<file path="src/rtl/gt_serial_pkg.sv">
// rtl/gt_serial_pkg.sv - shared types and constants for the serial magnitude comparator
package gt_serial_pkg;

  // Number of operand bits consumed per clock by the compare slice
  localparam int SLICE_W = 2;

  // Controller states; 2-bit encoding kept stable for downstream debug taps
  typedef enum logic [1:0] {
    IDLE = 2'd0,
    RUN  = 2'd1,
    DONE = 2'd2
  } state_t;

endpackage

</file>
<file path="src/rtl/cmp2_slice.sv">
// rtl/cmp2_slice.sv - combinational 2-bit unsigned magnitude compare slice
module cmp2_slice (
  input  logic [1:0] x,
  input  logic [1:0] y,
  output logic       gt,
  output logic       eq
);

  // Single shared comparator; the controller walks operands through it MSB-first
  always_comb begin
    gt = (x > y);
    eq = (x == y);
  end

endmodule

</file>
<file path="src/rtl/gt_serial_ctrl.sv">
// rtl/gt_serial_ctrl.sv - sequential MSB-first magnitude comparator with start/busy/done handshake
module gt_serial_ctrl
  import gt_serial_pkg::*;
#(
  parameter int W          = 8,
  parameter bit EARLY_EXIT = 1'b1
) (
  input  logic         clk,
  input  logic         reset_n,
  input  logic         start,
  input  logic [W-1:0] a,
  input  logic [W-1:0] b,
  output logic         busy,
  output logic         done,
  output logic         gt,
  output logic         eq,
  output logic         lt
);

  localparam int NS = W / SLICE_W;
  localparam int CW = $clog2(NS + 1);

  // Odd or sub-slice widths cannot be walked two bits at a time
  if (((W % 2) != 0) || (W < 2)) begin : g_bad_width
    $error("gt_serial_ctrl: W must be even and >= 2");
  end

  state_t         state;
  logic [W-1:0]   sa;
  logic [W-1:0]   sb;
  logic [CW-1:0]  cnt;
  logic           diff_seen;
  logic           dir;
  logic           s_gt;
  logic           s_eq;
  logic           dir_now;

  cmp2_slice u_slice (
    .x  (sa[W-1 -: SLICE_W]),
    .y  (sb[W-1 -: SLICE_W]),
    .gt (s_gt),
    .eq (s_eq)
  );

  // Direction of the first (most significant) differing slice, including the current one
  always_comb begin
    dir_now = diff_seen ? dir : s_gt;
  end

  // Handshake outputs follow the state directly
  always_comb begin
    busy = (state == RUN);
    done = (state == DONE);
  end

  // FSM, operand shift registers, slice counter and result registers
  always_ff @(posedge clk) begin
    if (!reset_n) begin
      state     <= IDLE;
      sa        <= '0;
      sb        <= '0;
      cnt       <= '0;
      diff_seen <= 1'b0;
      dir       <= 1'b0;
      gt        <= 1'b0;
      eq        <= 1'b0;
      lt        <= 1'b0;
    end else begin
      case (state)
        IDLE, DONE: begin
          if (start) begin
            sa        <= a;
            sb        <= b;
            cnt       <= CW'(NS);
            diff_seen <= 1'b0;
            dir       <= 1'b0;
            gt        <= 1'b0;
            eq        <= 1'b0;
            lt        <= 1'b0;
            state     <= RUN;
          end else begin
            state <= IDLE;
          end
        end
        RUN: begin
          if (!diff_seen && !s_eq) begin
            diff_seen <= 1'b1;
            dir       <= s_gt;
          end
          if (EARLY_EXIT && !s_eq) begin
            gt    <= s_gt;
            lt    <= ~s_gt;
            eq    <= 1'b0;
            state <= DONE;
          end else begin
            sa  <= sa << SLICE_W;
            sb  <= sb << SLICE_W;
            cnt <= cnt - 1'b1;
            if (cnt == CW'(1)) begin
              if (diff_seen || !s_eq) begin
                gt <= dir_now;
                lt <= ~dir_now;
                eq <= 1'b0;
              end else begin
                gt <= 1'b0;
                lt <= 1'b0;
                eq <= 1'b1;
              end
              state <= DONE;
            end
          end
        end
        default: state <= IDLE;
      endcase
    end
  end

endmodule

</file>
<file path="config.mk">
export PLATFORM = asap7
export DESIGN_NAME = gt_serial_ctrl
export DESIGN_NICKNAME = d
export VERILOG_FILES = /design/src/rtl/gt_serial_pkg.sv /design/src/rtl/cmp2_slice.sv /design/src/rtl/gt_serial_ctrl.sv
export SDC_FILE = /design/constraint.sdc
export NUM_CORES = 1
export LEC_CHECK = 0
export ABC_AREA = 1
export BUFFER_PORTS_ARGS = -buffer_cell BUFx4_ASAP7_75t_R
export CORE_MARGIN = 1
export CORE_UTILIZATION = 40
export CORNER = TC
export CTS_BUF_LIST = BUFx2_ASAP7_75t_R BUFx4_ASAP7_75t_R BUFx8_ASAP7_75t_R
export DETAILED_ROUTE_END_ITERATION = 7
export HOLD_SLACK_MARGIN = 15.0
export PLACE_DENSITY_LB_ADDON = 0.3
export SLEW_MARGIN = 20
export SYNTH_ARGS = -nofsm -noshare
export SYNTH_HDL_FRONTEND = slang
export SYNTH_SLANG_ARGS = --single-unit
export TNS_END_PERCENT = 10
</file>
<file path="constraint.sdc">
# times in ps, capacitances in fF
create_clock -name clk -period 395 [get_ports clk]
set_clock_uncertainty 15 [all_clocks]
set_input_delay 79 -clock clk [delete_from_list [all_inputs] [get_ports clk]]
set_output_delay 79 -clock clk [all_outputs]
set_load 10 [all_outputs]
</file>
==> results of run 1 <==
[cells in the final DEF (no fill, tap or decap), drive strengths merged]
master,instances
AO21,17
NAND2,50
AOI21,23
DFFHQN,26
XOR2,3
BUF,28
XNOR2,2
AND3,13
OAI21,8
AND2,5
NOR2,9
NAND3,2
INV,31
[flip-flops by register name (all words and copies together) (netlist names)]
| name | flops |
|---|---|
| cnt | 3 |
| dir | 1 |
| lt | 1 |
| eq | 1 |
| sb | 8 |
| diff_seen | 1 |
| state | 2 |
| gt | 1 |
| sa | 8 |
[per-stage QoR]
step                      cells  power [mW]  setup slack, ps
final                       271      0.2041            78.33
after global routing        271      0.2116            69.74
after CTS                   271      0.2056            76.75
after detailed placement    268      0.1780            99.27
after global placement      268      0.1777            103.6
after floorplan             196      0.1686            130.6
[synthesized netlist by cell type (2+ instances only)]
cell type / count
NAND2x1: 49
AND2x2: 4
AND3x1: 13
BUFx2: 5
INVx1: 28
OAI21x1: 8
NOR2x1: 9
XOR2x2: 3
AOI21x1: 23
XNOR2x1: 2
INVx2: 2
DFFHQNx1: 26
AO21x1: 17
[layout make-up]
class	instances	share of cell area
timing repair buffer	25	0.09485
clock buffer	3	0.008224
tap	54	0.05921
inverter	31	0.05482
sequential	26	0.2851
multi-input combinational	132	0.4978
[worst max-delay path by stage]
stage              from    end
2_1_floorplan     sa[7]  sb[6]
3_3_place_gp   state[0]  sb[0]
3_5_place_dp   state[0]  sa[0]
4_1_cts        state[0]   busy
5_1_grt        state[0]   busy
6_report       state[0]   busy
[logic make-up (layout without fill, tap and decap cells)]
group	after synthesis	in the layout	share of synthesized area
xor gates and xnor gates	5	5	0.03610
buffers and inverters	38	59	0.09563
AOI/OAI and AO/OA	48	48	0.2217
and+or+nand+nor	79	79	0.3173
DFF	26	26	0.3293
[power by group]
part | internal [mW] | switching, mW | total, mW
logic | 0.0298 | 0.0502 | 0.0800
clock network | 0.00800 | 0.0225 | 0.0305
registers | 0.0887 | 0.00496 | 0.0937
[critical path: stages (launching register included)]
cell	delay [ps]
DFFHQNx1	67
INVx2	34
AND2x4	34
BUFx4	37
[layer usage]
layer | up-vias | GRT usage
M1 | 651 | -
M2 | 775 | 0.1176
M3 | 55 | 0.1085
M4 | 10 | 0.02099
M5 | 0 | 0.01286
M6 | 0 | 0
M7 | - | 0
==> impl_metrics.csv, run 1 <==
group,metric,value,unit
clock_tree,clk_latency,50,ps
final_layout,final_area,26.59,sq um
setup_path,crit_arrival,223,ps
routing,top_layer,"M5",
routing,dr_wl_m4,28,um
timing,finalCritPeriodShare,0.8017,
outcome,status,"finished, final reports clean",
timing,max_freq,3158,MHz
global_route,grt_overflow_total,0,
setup_path,required,301,ps
timing,worstMarginPinSlew,96.31,ps
routing,final_antenna_net_count,0,
clock_tree,cts_resized,0,
place,dp_hpwl,281.1,um
timing,whs,33.33,ps
clock_tree,cts_setup_buffers,0,
clock_tree,h-tree-depth,1,
routing,drc_errors,0,
routing,wl_m3,179,um
die,die_x,9.586,um
routing,first_iter_violations,7,
global_route,grt_max_degree,19,
global_route,grt_pass1_wl,626,um
place,place.gp.congestion,0.4915,
logic_synthesis,synth_area,23.02,sq um
hold_path,hp-start,"reset_n",
global_route,track_usage,0.05355,
global_route,first_global_vias,1468,
timing,post-route-min-period,316.7,ps
die,dieArea,91.89,sq um
setup_path,endpoint_kind,"output pin",
power,ir_drop,2.078,mV
final_layout,multi_input_area,13.24,sq um
die,start_util,0.4177,
clock_tree,clock_sinks,26,
final_layout,n_antenna_cell,0,
setup_path,rr_worst_depth,7,
routing,routedWlPerCell,1.332,um
setup_path,r2r-end,"sa[0]",
setup_path,path_class,"reg -> out",
logic_synthesis,synth_ff_type,"DFFHQNx1",
final_layout,nNetsFinal,238,
final_layout,ff_latch_area,7.582,sq um
timing,max-slew-margin-rel,0.6990,
hold_path,min-delay-path-class,"in -> reg",
place,dpl-instance-area,26.38,sq um
logic_synthesis,syn-instance-count,196,
routing,avgViaCountPerCell,5.502,
timing,hold_viol,0,
setup_path,critPathMaxFanout,14,
routing,drtPass1Iterations,2,
clock_tree,hold_buffers,0,
clock_tree,cts-root-buf,"BUFx2",
clock_tree,cts_tree,"built",
hold_path,holdPathEnd,"eq",
timing,rsz0062_at_grt,"false",
logic_synthesis,yosysSeqAreaShare,0.3293,
routing,route.vias.total,1491,
logic_synthesis,synth.top_cell.area_share,0.3293,
power,p_leak,21.69,nW
final_layout,nFillCells,298,
logic_synthesis,syn-num-nets,215,
clock_tree,path_clk_slew,43,ps
setup_path,crit-reg2reg-launch,"state[0]",
logic_synthesis,ys_warn_count,1,
place,io_buffers,23,
run,maxCapViolations,0,
logic_synthesis,synth_cell_type_count,20,
power,power.density,7676,nW/um^2
die,rows,27,
die,die_y,9.586,um
setup_path,reg2reg_slack,92,ps
die,pin_count,24,
logic_synthesis,ys_ff_latch,26,
hold_path,min_path_cells,3,
routing,wl_m2,145,um
final_layout,syn_to_final_growth,15.52,%
timing,maxSlewViolCount,0,
final_layout,fin_util,0.4825,
logic_synthesis,synthArstFlopShare,0,
routing,totalWireLength,361,um
timing,tns,0,ps
die,design.core.area,55.11,sq um
logic_synthesis,yosysTopAreaCell,"DFFHQNx1",
final_layout,drive_above_1_share,0.1889,
timing,setup_violations,0,
logic_synthesis,synth_area_leaders,"DFFHQNx1, NAND2x1, AOI21x1, AO21x1, INVx1",
logic_synthesis,avgSynthCellArea,0.1175,sq um
clock_tree,clockBufferDepth,2,
setup_path,cp-start-kind,"flop",
clock_tree,cts-buffers-inserted,3,
(Power assumes the default switching activity.)
==> run 2, diff against run 1 <==
==> constraint.sdc (replaced) <==
# times in ps, capacitances in fF
create_clock -name clk -period 290 [get_ports clk]
set_clock_uncertainty 15 [all_clocks]
set_input_delay 58 -clock clk [delete_from_list [all_inputs] [get_ports clk]]
set_output_delay 58 -clock clk [all_outputs]
set_load 10 [all_outputs]
==> impl_metrics.csv, run 2 (synthesis gave the netlist of run 1 again) <==
group,metric,value,unit
final_layout,drive_above_1_share,0.2314,
place,io_buffers,23,
final_layout,nFillCells,318,
clock_tree,path_clk_slew,43,ps
clock_tree,clockBufferDepth,2,
global_route,track_usage,0.05633,
timing,maxSlewViolCount,0,
routing,route.vias.total,1564,
global_route,first_global_vias,1530,
routing,wl_m2,151,um
power,power.density,10720,nW/um^2
timing,post-route-min-period,281.1,ps
final_layout,n_antenna_cell,0,
die,dieArea,91.89,sq um
final_layout,nNetsFinal,249,
hold_path,min-delay-path-class,"in -> reg",
die,die_x,9.586,um
final_layout,final_common_cell,"NAND2x1",
routing,wl_m3,181,um
setup_path,endpoint_kind,"output pin",
clock_tree,cts-buffers-inserted,3,
routing,dr_wl_m4,29,um
die,start_util,0.4177,
power,pwr-share-clk,0.184,
die,die_y,9.586,um
power,power_frac_seq,0.424,
clock_tree,clk_latency,51,ps
power,ir_drop,2.317,mV
run,maxCapViolations,0,
power,p_switching,109.3,uW
routing,totalWireLength,374,um
routing,drtPass1Iterations,2,
setup_path,required,217,ps
place,dp_hpwl,277.3,um
global_route,grt_overflow_total,0,
power,sw_frac_of_total,0.3669,
die,pin_count,24,
clock_tree,cts-root-buf,"BUFx2",
clock_tree,h-tree-depth,1,
power,pwr-share-comb,0.392,
outcome,status,"finished, final reports clean",
timing,finalCritPeriodShare,0.9691,
final_layout,syn_to_final_growth,20.65,%
routing,drc_errors,0,
die,rows,27,
setup_path,crit_arrival,208,ps
clock_tree,cts_tree,"built",
routing,avgViaCountPerCell,5.527,
timing,rsz0062_at_grt,"false",
setup_path,path_class,"reg -> out",
place,place.gp.congestion,0.5043,
final_layout,final_cell_mix,"NAND2x1, INVx1, DFFHQNx1",
timing,tns,0,ps
timing,worstMarginPinSlew,83.36,ps
routing,first_iter_violations,21,
timing,whs,28.53,ps
timing,hold_viol,0,
setup_path,cp-start-kind,"flop",
final_layout,largest_registers,"sa x8, sb x8, cnt x3",
routing,routedWlPerCell,1.322,um
clock_tree,clock_sinks,26,
power,p_int,188.5,uW
timing,max_freq,3558,MHz
global_route,grt_pass1_wl,657,um
timing,max-slew-margin-rel,0.7395,
timing,setup_violations,0,
global_route,grt_max_degree,19,
routing,final_antenna_net_count,0,
die,design.core.area,55.11,sq um
power,p_leak,23.33,nW
setup_path,critPathMaxFanout,13,
==> run 2: cell type report <==
class | count | area, sq um | share of cell area
well taps | 54 | 1.575 | 0.05669
flip-flops and latches | 26 | 7.582 | 0.2730
clock buffers | 4 | 0.3937 | 0.01417
multi-input cells | 132 | 13.24 | 0.4766
repair buffers | 36 | 3.528 | 0.1270
inverters | 31 | 1.458 | 0.05249
==> run 2: final timing paths <==
kind | start | to | slack, ps | depth (start not counted)
max | state[1] | done | 9 | 3
min | reset_n | eq | 29 | 4
max reg2reg | sb[7] | cnt[2] | 24 | 6
min reg2reg | eq | eq | 51 | 2
==> run 2: metal layers <==
metal,GRT usage,share of wire,vias up
M2,0.1206,0.40,817
M6,0,0,0
M5,0.01334,0.027,0
M7,0,0,-
M1,-,-,674
M3,0.1162,0.48,60
M4,0.02281,0.078,13
==> run 2: power by group through the flow <==
stage | Combinational (mW) | Sequential (mW) | Clock (mW)
2_1_floorplan | 0.0975 | 0.132 | 0
3_3_place_gp | 0.115 | 0.131 | 0
4_1_cts | 0.116 | 0.126 | 0.0565
6_report | 0.117 | 0.126 | 0.0549
5_1_grt | 0.123 | 0.127 | 0.0588
3_5_place_dp | 0.115 | 0.131 | 0
==> run 2: per-stage QoR <==
step           power [mW]    util  area (sq um)  cells  setup WS (ps)
6_report           0.2978  0.5040         27.77    283          8.948
5_1_grt            0.3086  0.5040         27.77    283         0.3481
4_1_cts            0.2989  0.4992         27.51    280          1.139
3_5_place_dp       0.2462  0.4876         26.87    273          33.05
3_3_place_gp       0.2460  0.4876         26.87    273          35.88
2_1_floorplan      0.2296       -         23.02    196          25.58
==> run 2: repair_timing <==
item                                   in CTS  in global routing
hold buffers                                3                  2
setup buffers                               0                  1
gates resized for setup                     1                  1
setup endpoints to repair                   1                  1
endpoints found under the hold margin       3                  2
==> run 2: worst max-delay path, cell delays in order (launching register included) <==
cell,delay [ps]
DFFHQNx1,66
BUFx3,34
NOR2x1,17
BUFx4,38
==> run 3, diff against run 2 <==
--- a/config.mk
+++ b/config.mk
@@ -17,5 +17,7 @@
 export SLEW_MARGIN = 20
 export SYNTH_ARGS = -nofsm -noshare
 export SYNTH_HDL_FRONTEND = slang
+export SYNTH_HIERARCHICAL = 1
+export SYNTH_MINIMUM_KEEP_SIZE = 0
 export SYNTH_SLANG_ARGS = --single-unit
 export TNS_END_PERCENT = 10
==> impl_metrics.csv, run 3 <==
group,metric,value,unit
logic_synthesis,yosysMostFrequentCell,"DFFHQNx1",
setup_path,cp-start-kind,"flop",
final_layout,nNetsFinal,218,
final_layout,drive_above_1_share,0.3131,
final_layout,multi_input_area,12.44,sq um
logic_synthesis,synth.top_cell.area_share,0.3490,
clock_tree,path_clk_slew,47,ps
power,power_frac_seq,0.442,
final_layout,nFillCells,268,
logic_synthesis,synth_area_leaders,"DFFHQNx1, AOI21x1, NAND2x1, NOR2x1, OAI21x1",
setup_path,path_class,"reg -> out",
clock_tree,clockBufferDepth,2,
logic_synthesis,synth_cell_type_count,23,
routing,drtPass1Iterations,2,
die,design.core.area,51.18,sq um
outcome,status,"finished, final reports clean",
timing,max_freq,3544,MHz
timing,rsz0062_at_grt,"true",
routing,route.vias.total,1404,
logic_synthesis,yosysSeqAreaShare,0.3490,
power,pwr-share-clk,0.148,
power,sw_frac_of_total,0.3908,
final_layout,final_cell_mix,"DFFHQNx1, BUFx4, NOR2x1",
die,dieArea,87.78,sq um
power,p_switching,121.9,uW
routing,totalWireLength,339,um
setup_path,critical_path.slowest_cell,"DFFHQNx1",
clock_tree,cts-root-buf,"BUFx2",
final_layout,final_common_cell,"DFFHQNx1",
logic_synthesis,ys_warn_count,33,
power,pwr-share-comb,0.410,
hold_path,min-delay-path-class,"in -> reg",
logic_synthesis,avgSynthCellArea,0.1270,sq um
timing,post-route-min-period,282.1,ps
final_layout,syn_to_final_growth,19.33,%
timing,finalCritPeriodShare,0.9729,
logic_synthesis,synth_area,21.72,sq um
die,die_x,9.369,um
place,dp_hpwl,274.2,um
global_route,grt_pass1_wl,576,um
setup_path,rr_worst_depth,7,
die,start_util,0.4245,
final_layout,largest_registers,"sa x8, sb x8, cnt x3",
timing,worstMarginPinSlew,65.36,ps
setup_path,crit_chain,"INVx2 -> NOR2x2 -> BUFx4",
logic_synthesis,syn-num-nets,190,
final_layout,ff_latch_area,7.596,sq um
hold_path,holdPathEnd,"sa[7]",
routing,final_antenna_net_count,0,
run,maxCapViolations,0,
global_route,grt_max_degree,26,
clock_tree,cts_tree,"built",
power,ir_drop,2.851,mV
place,dp.cells,244,
setup_path,required,217,ps
logic_synthesis,synth_ff_type,"DFFHQNx1",
timing,hold_viol,0,
logic_synthesis,syn-instance-count,171,
timing,max-slew-margin-rel,0.7958,
routing,routedWlPerCell,1.356,um
hold_path,min_path_cells,3,
setup_path,reg2reg_slack,11,ps
setup_path,endpoint_kind,"output pin",
hold_path,hp-start,"a[7]",
place,place.gp.congestion,0.5309,
logic_synthesis,synthArstFlopShare,0,
setup_path,crit_arrival,209,ps
logic_synthesis,yosysTopAreaCell,"DFFHQNx1",
power,p_leak,20.40,nW
final_layout,n_antenna_cell,0,
final_layout,fin_util,0.5066,
routing,first_iter_violations,26,
setup_path,crit-reg2reg-launch,"sa[7]",
routing,avgViaCountPerCell,5.616,
global_route,track_usage,0.05038,
logic_synthesis,ys_ff_latch,26,
timing,setup_violations,0,
setup_path,r2r-end,"lt",
routing,drc_errors,0,
die,pin_count,24,
clock_tree,clk_latency,52,ps
timing,maxSlewViolCount,0,
global_route,grt_overflow_total,0,
setup_path,cp_top_family,"flip-flops",
logic_synthesis,yosys-top-cells-count,"DFFHQNx1, NAND2x1, NOR2x1",
die,die_y,9.369,um
power,p_int,189.9,uW
place,io_buffers,23,
die,rows,26,
timing,tns,0,ps
setup_path,critPathMaxFanout,4,
clock_tree,cts-buffers-inserted,3,
power,power.density,12030,nW/um^2
setup_path,critPathBufInv,2,
clock_tree,clock_sinks,26,
setup_path,cpPeakStageDelay,82,ps
global_route,first_global_vias,1398,
final_layout,final_cell_count_no_fill,250,
clock_tree,h-tree-depth,1,
## run 3: cell types whose count changed after synthesis, sizes merged, moves of 9 or more
cell,previous run,this run
INV,31,20
NAND2,50,23
OA21,0,14
AND3,13,4
NOR2,9,24
AO21,17,7
## run 3: routing by layer
metal / wire length, um / track usage / vias up
M5: 16 / 0.02154 / 0
M6: 0 / 0 / 0
M3: 162 / 0.09899 / 41
M1: - / - / 602
M2: 138 / 0.1050 / 744
M4: 22 / 0.02016 / 17
M7: 0 / 0 / -
## run 3: area by class of cell
type	instances	area share
Tap cell	52	0.05849
Sequential cell	26	0.2930
Multi-Input combinational cell	117	0.4798
Inverter	20	0.03600
Clock buffer	3	0.008436
Timing Repair Buffer	31	0.1215
Clock inverter	1	0.002812
## run 3: worst min-delay path, stage by stage
cell and delay (ps):
BUFx4 22, AOI211x1 15, NOR2x1 10
## run 3: power groups by stage
stage	clock (mW)	sequential, mW	combinational (mW)
after floorplan	0	0.141	0.110
after global placement	0	0.143	0.125
after detailed placement	0	0.143	0.127
after global routing	0.0495	0.139	0.134
after CTS	0.0476	0.138	0.128
final	0.0460	0.138	0.128
## run 3: what timing repair did
action / CTS / global route
endpoints found under the hold margin: 0 / 1
setup endpoints to repair: 2 / 1
setup buffers: 1 / 0
hold buffers: 0 / 1
resized for setup: 1 / 1
## run 3: cells by family (layout without fill, tap and decap cells)
family | count (synthesis) | after routing | synth area share
buffers and inverters | 28 | 55 | 0.08121
DFF | 26 | 26 | 0.3490
AOI/OAI and AO/OA | 56 | 56 | 0.2953
xor gates and xnor gates | 2 | 2 | 0.01611
and+or+nand+nor | 59 | 59 | 0.2584
## run 3: per-stage QoR
step	setup slack [ps]	instance area [sq um]	hold WS, ps	total power [mW]
after floorplan	3.282	21.72	52.06	0.2509
after global placement	19.80	25.40	53.44	0.2684
after detailed placement	15.65	25.40	54.74	0.2702
after CTS	5.943	25.79	15.51	0.3139
after global routing	-0.2441	25.92	15.53	0.3227
final	7.862	25.92	17.66	0.3118
## run 3: worst max-delay path by stage
stage | slack, ps | cells after the start | to | from
6_report | 8 | 3 | busy | state[1]
5_1_grt | -0.2 | 7 | lt | sa[7]
4_1_cts | 6 | 3 | busy | state[1]
3_5_place_dp | 16 | 7 | sb[0] | sa[7]
3_3_place_gp | 20 | 7 | sb[1] | sa[7]
2_1_floorplan | 3 | 8 | sa[0] | sa[7]
